$ cat config.mk
export PLATFORM = ihp-sg13g2
export DESIGN_NAME = instruction_fetch
export DESIGN_NICKNAME = d
export VERILOG_FILES = /design/src/rtl/instruction_fetch.sv
export SDC_FILE = /design/constraint.sdc
export NUM_CORES = 1
export LEC_CHECK = 0
export BUFFER_PORTS_ARGS = -buffer_cell sg13g2_buf_2
export CAP_MARGIN = 20
export CORE_MARGIN = 24
export CORE_UTILIZATION = 33
export DETAILED_ROUTE_END_ITERATION = 8
export GPL_TIMING_DRIVEN = 0
export PLACE_DENSITY_LB_ADDON = 0.2
export SYNTH_ARGS = -nofsm -noshare
export SYNTH_HDL_FRONTEND = slang
export SYNTH_SLANG_ARGS = --single-unit
$ cat constraint.sdc
create_clock -name clock -period 5.8 [get_ports clock]
set_clock_uncertainty 0.15 [all_clocks]
set_input_delay 1.16 -clock clock [delete_from_list [all_inputs] [get_ports clock]]
set_output_delay 1.16 -clock clock [all_outputs]
set_load 0.02 [all_outputs]
$ cat src/rtl/instruction_fetch.sv
// Fetch stage: holds the PC, fetches 32-bit words over a req/ready handshake and applies next-PC select.
// Optional build macro IF_MISALIGN_TRAP_EN turns misaligned jump targets into a sticky fault + halt.
module instruction_fetch #(
    parameter int                    ADDR_WIDTH = 64,
    parameter logic [ADDR_WIDTH-1:0] RESET_PC   = {ADDR_WIDTH{1'b0}}
) (
    input  logic                  clock,
    input  logic                  reset,
    output logic                  imem_req,
    output logic [ADDR_WIDTH-1:0] imem_addr,
    input  logic                  imem_ready,
    input  logic [31:0]           imem_rdata,
    output logic [31:0]           I,
    output logic                  I_valid,
    input  logic                  stall,
    input  logic [1:0]            pc_sel,
    input  logic [ADDR_WIDTH-1:0] branch_offset,
    input  logic [ADDR_WIDTH-1:0] reg_target,
    output logic [ADDR_WIDTH-1:0] pc,
    output logic                  halted,
    output logic                  fault
);

    localparam logic [1:0] S_WAIT  = 2'd0;
    localparam logic [1:0] S_ISSUE = 2'd1;
    localparam logic [1:0] S_HALT  = 2'd2;

    localparam logic [ADDR_WIDTH-1:0] PC_STEP    = ADDR_WIDTH'(3'd4);
    localparam logic [ADDR_WIDTH-1:0] ALIGN_MASK = ~ADDR_WIDTH'(2'b11);

    logic [1:0]            state_q, state_d;
    logic [ADDR_WIDTH-1:0] pc_q, pc_d;
    logic [31:0]           i_q, i_d;
    logic                  halted_q, halted_d;
    logic [ADDR_WIDTH-1:0] target_s;
`ifdef IF_MISALIGN_TRAP_EN
    logic                  fault_q, fault_d;
`endif

    // Candidate next PC for the instruction being issued; sums wrap modulo 2^ADDR_WIDTH.
    always_comb begin
        case (pc_sel)
            2'b01:   target_s = pc_q + (branch_offset << 2);
            2'b10:   target_s = reg_target;
            default: target_s = pc_q + PC_STEP;
        endcase
    end

    // Next-state logic for the WAIT / ISSUE / HALT sequencer.
    always_comb begin
        state_d  = state_q;
        pc_d     = pc_q;
        i_d      = i_q;
        halted_d = halted_q;
`ifdef IF_MISALIGN_TRAP_EN
        fault_d  = fault_q;
`endif
        case (state_q)
            S_WAIT: begin
                if (imem_ready) begin
                    i_d     = imem_rdata;
                    state_d = S_ISSUE;
                end else begin
                    state_d = S_WAIT;
                end
            end
            S_ISSUE: begin
                if (stall) begin
                    state_d = S_ISSUE;
                end else if (pc_sel == 2'b11) begin
                    halted_d = 1'b1;
                    state_d  = S_HALT;
`ifdef IF_MISALIGN_TRAP_EN
                end else if (target_s[1:0] != 2'b00) begin
                    // pc stays on the faulting instruction so software can locate it
                    fault_d  = 1'b1;
                    halted_d = 1'b1;
                    state_d  = S_HALT;
                end else begin
                    pc_d    = target_s;
                    state_d = S_WAIT;
                end
`else
                end else begin
                    pc_d    = target_s & ALIGN_MASK;
                    state_d = S_WAIT;
                end
`endif
            end
            S_HALT: begin
                state_d = S_HALT;
            end
            default: begin
                state_d = S_WAIT;
            end
        endcase
    end

    // State registers; reset abandons any in-flight request.
    always_ff @(posedge clock or posedge reset) begin
        if (reset) begin
            state_q  <= S_WAIT;
            pc_q     <= RESET_PC;
            i_q      <= 32'h0000_0000;
            halted_q <= 1'b0;
`ifdef IF_MISALIGN_TRAP_EN
            fault_q  <= 1'b0;
`endif
        end else begin
            state_q  <= state_d;
            pc_q     <= pc_d;
            i_q      <= i_d;
            halted_q <= halted_d;
`ifdef IF_MISALIGN_TRAP_EN
            fault_q  <= fault_d;
`endif
        end
    end

    // Request drops the instant reset is raised, not at the next edge.
    assign imem_req  = (state_q == S_WAIT) && !reset;
    assign imem_addr = pc_q;
    assign pc        = pc_q;
    assign I         = i_q;
    assign I_valid   = (state_q == S_ISSUE);
    assign halted    = halted_q;
`ifdef IF_MISALIGN_TRAP_EN
    assign fault     = fault_q;
`else
    assign fault     = 1'b0;
`endif

endmodule

==> run summary, run 1 <==
vias in the first global route: 14512
Startpoint Class: primary input
# DRC: 0
top cell type's share of synthesized area: 0.218
Hold Violations, Final: 0
Critical Path Slowest Stage Cell: buf_1
sw frac: 0.249
post-synthesis sequential area ratio: 0.218
Syn Area/Cell: 11.5 µm²
drt initial violations: 1094
post-route setup slack: 140 ps
CTS hold repair buffers: 0
top post-synthesis cells by area: dfrbpq_1, o21ai_1, buf_1
RSZ-0062 raised after global routing: false
GRT Total Usage: 0.116
grt total ovfl: 0
area of the multi-input gates: 13900 µm²
DRT antenna net count: 0
Bufs on Longest Clock Path: 2
CP peak stage delay: 260 ps
crit-path most repeated cell: buf_2
Synth Register Bits: 97
clock sink count: 97
fin nets: 2505
peak supply drop: 8.91 mV
Net Sw Power: 469 µW
Max FO, Critical Path: 8
TritonCTS Buffers: 17
postcts setup bufs: 0
final period utilization: 0.976
Area Growth Syn to Fin: 20.0%
pwr dens: 72.0 nW/µm²
Post-CTS Resized: 5
Top FF cell, synth: dfrbpq_1
final instance area: 26200 µm²
number of top-level pins: 330
Levels on crit path: 26
Placed Instances: 2320
max frequency: 177 MHz
CTS clk-pin slew, worst paths: 40 ps
FP Rows: 67
wl on Metal2: 38900 µm
Yosys cell types: 38
sequential cell area: 4750 µm²
drt wl/cell: 36.3 µm
TNS Setup: 0 ps
synth warn: 1
first-pass GRT wire length: 119000 µm
Clock power frac: 0.363
vias: 15444
Final Core Density: 0.403
kind of cell adding the most delay to the critical path: buffers and inverters
routed length on Metal3: 39700 µm
port bufs: 268
Syn Inst Count: 1901
final setup violation count: 0
non-filler instance count after layout: 2352
CP arrival: 5670 ps
clock latency on the worst-skew pair: 320 ps
CTS HTree Levels: 4
drt first pass iters: 5
initial antenna violation count: 0
FF-to-FF path depth: 18
CTS tree: built
fillers: 4373
worst path buffer plus inverter count: 21
Rel. slew slack: 0.811
most common cell in the netlist: o21ai_1
dominant cell type by area after synthesis: dfrbpq_1
TAP cells: 0
worst slew pin tran: 474 ps
Pint: 1.42 mW
average vias per placed instance: 6.57
Hold Path Depth: 2
CP required: 5810 ps
Metal4 wire len: 6370 µm
Antenna diodes: 0
Core Area: 65000 µm²
share of layout cells above drive strength 1: 0.165
failing checks: max-fanout violations
die span in y: 305 µm
critical path endpoint category: flop
maxcap violations: 0
DP Area: 25300 µm²
combinational power share: 0.176
dpl hpwl: 70000 µm
outcome: finished, violations left
mapped cell area: 21800 µm²
largest net degree at the start of global routing: 17
Hold Crit Class: reg -> reg
pre-CTS setup slack: -918 ps
die width: 305 µm
die area: 93100 µm²
P_leak: 2540 nW
Starting Density: 0.336
Routed WL: 85400 µm
Final GP Congestion: 0.564
clk root buf: buf_8
fin crit period: 5660 ps
max-fanout violation count: 1
Synth top cells by count: o21ai_1, buf_1, nand2_1, nor2_1, a22oi_1
sequential share of power: 0.460
Setup CP Type: in -> reg
final slew viol count: 0
==> cell type report <==
class / instances / area share
inverters: 79 / 0.0164
clock inverters: 15 / 0.00312
plain buffers: 312 / 0.106
clock buffers: 17 / 0.0286
flip-flops and latches: 97 / 0.181
multi-input cells: 1412 / 0.529
repair buffers: 415 / 0.134
tie cells: 5 / 0.00139
==> state kept, by name (all words and copies together), names as in the netlist <==
name / cells
state_q: 2
imem_addr: 62
I: 32
halted: 1
==> power groups by stage <==
stage	Combinational (mW)	Sequential (mW)	Clock, mW
2_1_floorplan	0.199	0.880	0
3_3_place_gp	0.299	0.883	0
3_5_place_dp	0.324	0.877	0
4_1_cts	0.326	0.868	0.699
5_1_grt	0.360	0.868	0.727
6_report	0.333	0.869	0.686
==> kinds of logic (layout without fill, tap and decap cells) <==
group           after synthesis  in the layout  share of synthesized area
mux                          41             41                     0.0341
compound gates              586            586                      0.269
flops                        97             97                      0.218
xor+xnor                     72             72                     0.0479
other cells                   1              5                   0.000333
simple gates                713            713                      0.284
buf+inv                     391            838                      0.147
==> metrics by stage <==
step	total power, mW	hold WS, ps
final	1.89	139
after global routing	1.95	159
after CTS	1.89	143
after detailed placement	1.20	132
after global placement	1.18	123
after floorplan	1.08	169
==> cells in the final DEF, fill, tap and decap left out, drive strengths merged <==
master / count
or2: 49
inv: 94
a22oi: 116
nor2: 130
and2: 66
nand2b: 30
nand3: 86
nor3: 32
buf: 744
nand2: 162
a21o: 50
xor2: 34
o21ai: 283
xnor2: 38
nand4: 25
and3: 17
nor4: 9
tielo: 5
or4: 5
nor2b: 85
nand3b: 10
a221oi: 27
and4: 3
a21oi: 110
or3: 4
mux2: 41
dfrbpq: 97
==> final timing paths <==
| check | slack [ps] | startpoint | end |
|---|---|---|---|
| max | 140 | pc_sel[0] | imem_addr[59]$_DFFE_PP0P_ |
| min | 140 | halted$_DFFE_PP0P_ | halted$_DFFE_PP0P_ |
| max reg2reg | 2670 | imem_addr[3]$_DFFE_PP0P_ | imem_addr[62]$_DFFE_PP0P_ |
| min reg2reg | 140 | halted$_DFFE_PP0P_ | halted$_DFFE_PP0P_ |
| max in group asynchronous | 3670 | reset | imem_addr[58]$_DFFE_PP0P_ |
| min in group asynchronous | 1180 | reset | imem_addr[63]$_DFFE_PP0P_ |
==> metal layers <==
layer   global-route usage  up-vias  share of wire
Metal1                   -     7378              -
Metal2               0.270     7223           0.46
Metal3               0.195      805           0.47
Metal4             0.00671       38          0.075
Metal5            0.000220        -         0.0039
==> worst register-to-register path, stage delays in order, from the launching register on <==
cell	delay [ps]
dfrbpq_1	230
buf_4	120
buf_1	160
nand2_1	90
a21oi_1	150
a221oi_1	140
nand3_1	110
buf_4	130
nand4_1	290
a21oi_2	160
or2_2	120
buf_8	80
a21oi_2	100
o21ai_1	140
buf_4	130
a22oi_1	110
o21ai_1	320
mux2_1	180
nand4_1	100
Power figures use the tool's default switching activity.
==> inputs of run 2 (changes only) <==
--- a/config.mk
+++ b/config.mk
@@ -5,6 +5,7 @@
 export SDC_FILE = /design/constraint.sdc
 export NUM_CORES = 1
 export LEC_CHECK = 0
+export ABC_AREA = 1
 export BUFFER_PORTS_ARGS = -buffer_cell sg13g2_buf_2
 export CAP_MARGIN = 20
 export CORE_MARGIN = 24
==> run summary, run 2 <==
outcome: finished, violations left
failing checks: max-fanout violations
maxcap violations: 0
number of top-level pins: 330
CTS HTree Levels: 4
P_leak: 1590 nW
worst reg2reg setup slack: 2430 ps
post-synthesis sequential area ratio: 0.327
FP Rows: 54
first-pass GRT wire length: 67400 µm
final period utilization: 0.781
CP required: 5840 ps
average vias per placed instance: 5.51
vias: 8787
clock sink count: 97
critical path endpoint category: flop
mapped cell area: 14500 µm²
Hold Crit Class: reg -> reg
TritonCTS Buffers: 17
dominant cell type by area after synthesis: dfrbpq_1
max FFs per register: 62
synth warn: 1
final setup violation count: 0
initial antenna violation count: 0
share of layout cells above drive strength 1: 0.272
die width: 258 µm
crit-path most repeated cell: buf_1
most common cell after layout, fill and taps aside: buf_2
Rel. slew slack: 0.888
die span in y: 258 µm
fillers: 2817
Syn Inst Count: 1180
CTS hold repair buffers: 0
max-fanout violation count: 1
TNS Setup: 0 ps
Syn Area/Cell: 12.3 µm²
most common cell in the netlist: inv_1
port bufs: 320
largest net degree at the start of global routing: 17
Synth Register Bits: 97
CP peak stage delay: 230 ps
Startpoint Class: primary input
CP arrival: 4570 ps
DRT antenna net count: 0
worst slew pin tran: 281 ps
drt wl/cell: 29.2 µm
Final Power: 4.02 mW
sequential cell area: 4750 µm²
Routed WL: 46600 µm
Synth top cells by count: inv_1, o21ai_1, a21oi_1, buf_1, nor2_1
TAP cells: 0
Area Growth Syn to Fin: 28.8%
Antenna diodes: 0
drt first pass iters: 5
area of the multi-input gates: 7810 µm²
Max FO, Critical Path: 8
peak supply drop: 2.90 mV
Post-CTS Resized: 0
dpl hpwl: 39800 µm
CTS clk-pin slew, worst paths: 30 ps
most frequent cells in the layout: buf_2, inv_1, buf_1, o21ai_1, a21oi_1
fin nets: 1748
Top FF cell, synth: dfrbpq_1
non-filler instance count after layout: 1595
Core Area: 42800 µm²
max frequency: 221 MHz
drt initial violations: 366
RSZ-0062 raised after global routing: false
# DRC: 0
clock latency on the worst-skew pair: 300 ps
CTS tree: built
Setup CP Type: in -> reg
clk root buf: buf_8
Starting Density: 0.339
Critical Path Slowest Stage Cell: buf_1
Placed Instances: 1563
fin crit period: 4530 ps
GRT Total Usage: 0.0910
Yosys cell types: 30
Bufs on Longest Clock Path: 2
Final Core Density: 0.437
die area: 66500 µm²
grt total ovfl: 0
pwr dens: 215 nW/µm²
vias in the first global route: 9303
postcts setup bufs: 0
Final GP Congestion: 0.568
Hold Violations, Final: 0
top post-synthesis cells by area: dfrbpq_1, o21ai_1, a21oi_1
final slew viol count: 0
worst hold margin: 127 ps
top cell type's share of synthesized area: 0.327
-- run 2: worst paths after layout --
| check | endpoint | from | cells after the start |
|---|---|---|---|
| worst max-delay path | imem_addr[63]$_DFFE_PP0P_ | pc_sel[0] | 33 |
| worst min-delay path | halted$_DFFE_PP0P_ | halted$_DFFE_PP0P_ | 1 |
| worst max register to register | imem_addr[63]$_DFFE_PP0P_ | imem_addr[2]$_DFFE_PP0P_ | 44 |
| worst min register to register | halted$_DFFE_PP0P_ | halted$_DFFE_PP0P_ | 1 |
| max in group asynchronous | I[10]$_DFFE_PP0P_ | reset | 6 |
| min in group asynchronous | imem_addr[50]$_DFFE_PP0P_ | reset | 4 |
-- run 2: cells by family (layout without fill, tap and decap cells) --
logic type	Yosys count	after routing	share of synthesized area
other	1	5	0.000499
multiplexers	32	32	0.0399
AND/OR/NAND/NOR	375	375	0.231
buffers and inverters	308	719	0.135
flip-flops	97	97	0.327
XOR/XNOR	55	55	0.0549
AO/OA/AOI/OAI	312	312	0.211
-- run 2: per-layer routing --
layer	routed length [µm]	track usage	vias to the layer above
Metal5	0	0	-
Metal4	748	0	0
Metal3	20900	0.148	113
Metal2	24900	0.223	4036
Metal1	-	-	4638
-- run 2: through the flow --
step	worst slack, ps	instance area (µm²)
4_1_cts	1260	18700
3_3_place_gp	1370	17500
6_report	1270	18700
3_5_place_dp	923	17900
2_1_floorplan	1910	14600
5_1_grt	878	18700
-- run 2: cell type report --
cell class,count,share of cell area
Multi-Input combinational cell,774,0.417
Sequential cell,97,0.254
Timing Repair Buffer,379,0.178
Inverter,199,0.0586
Buffer,109,0.0465
Clock buffer,17,0.0400
Clock inverter,15,0.00436
Tie cell,5,0.00194
-- run 2: worst max-delay path, delay by kind of cell --
family / cells / cell delay [ps]
buffers and inverters: 17 / 2390
AND/OR/NAND/NOR: 16 / 1000
-- run 2: where the power goes --
part,switching (mW),internal (mW)
logic,1.09,0.755
clock network,0.236,0.421
registers,0.173,1.34
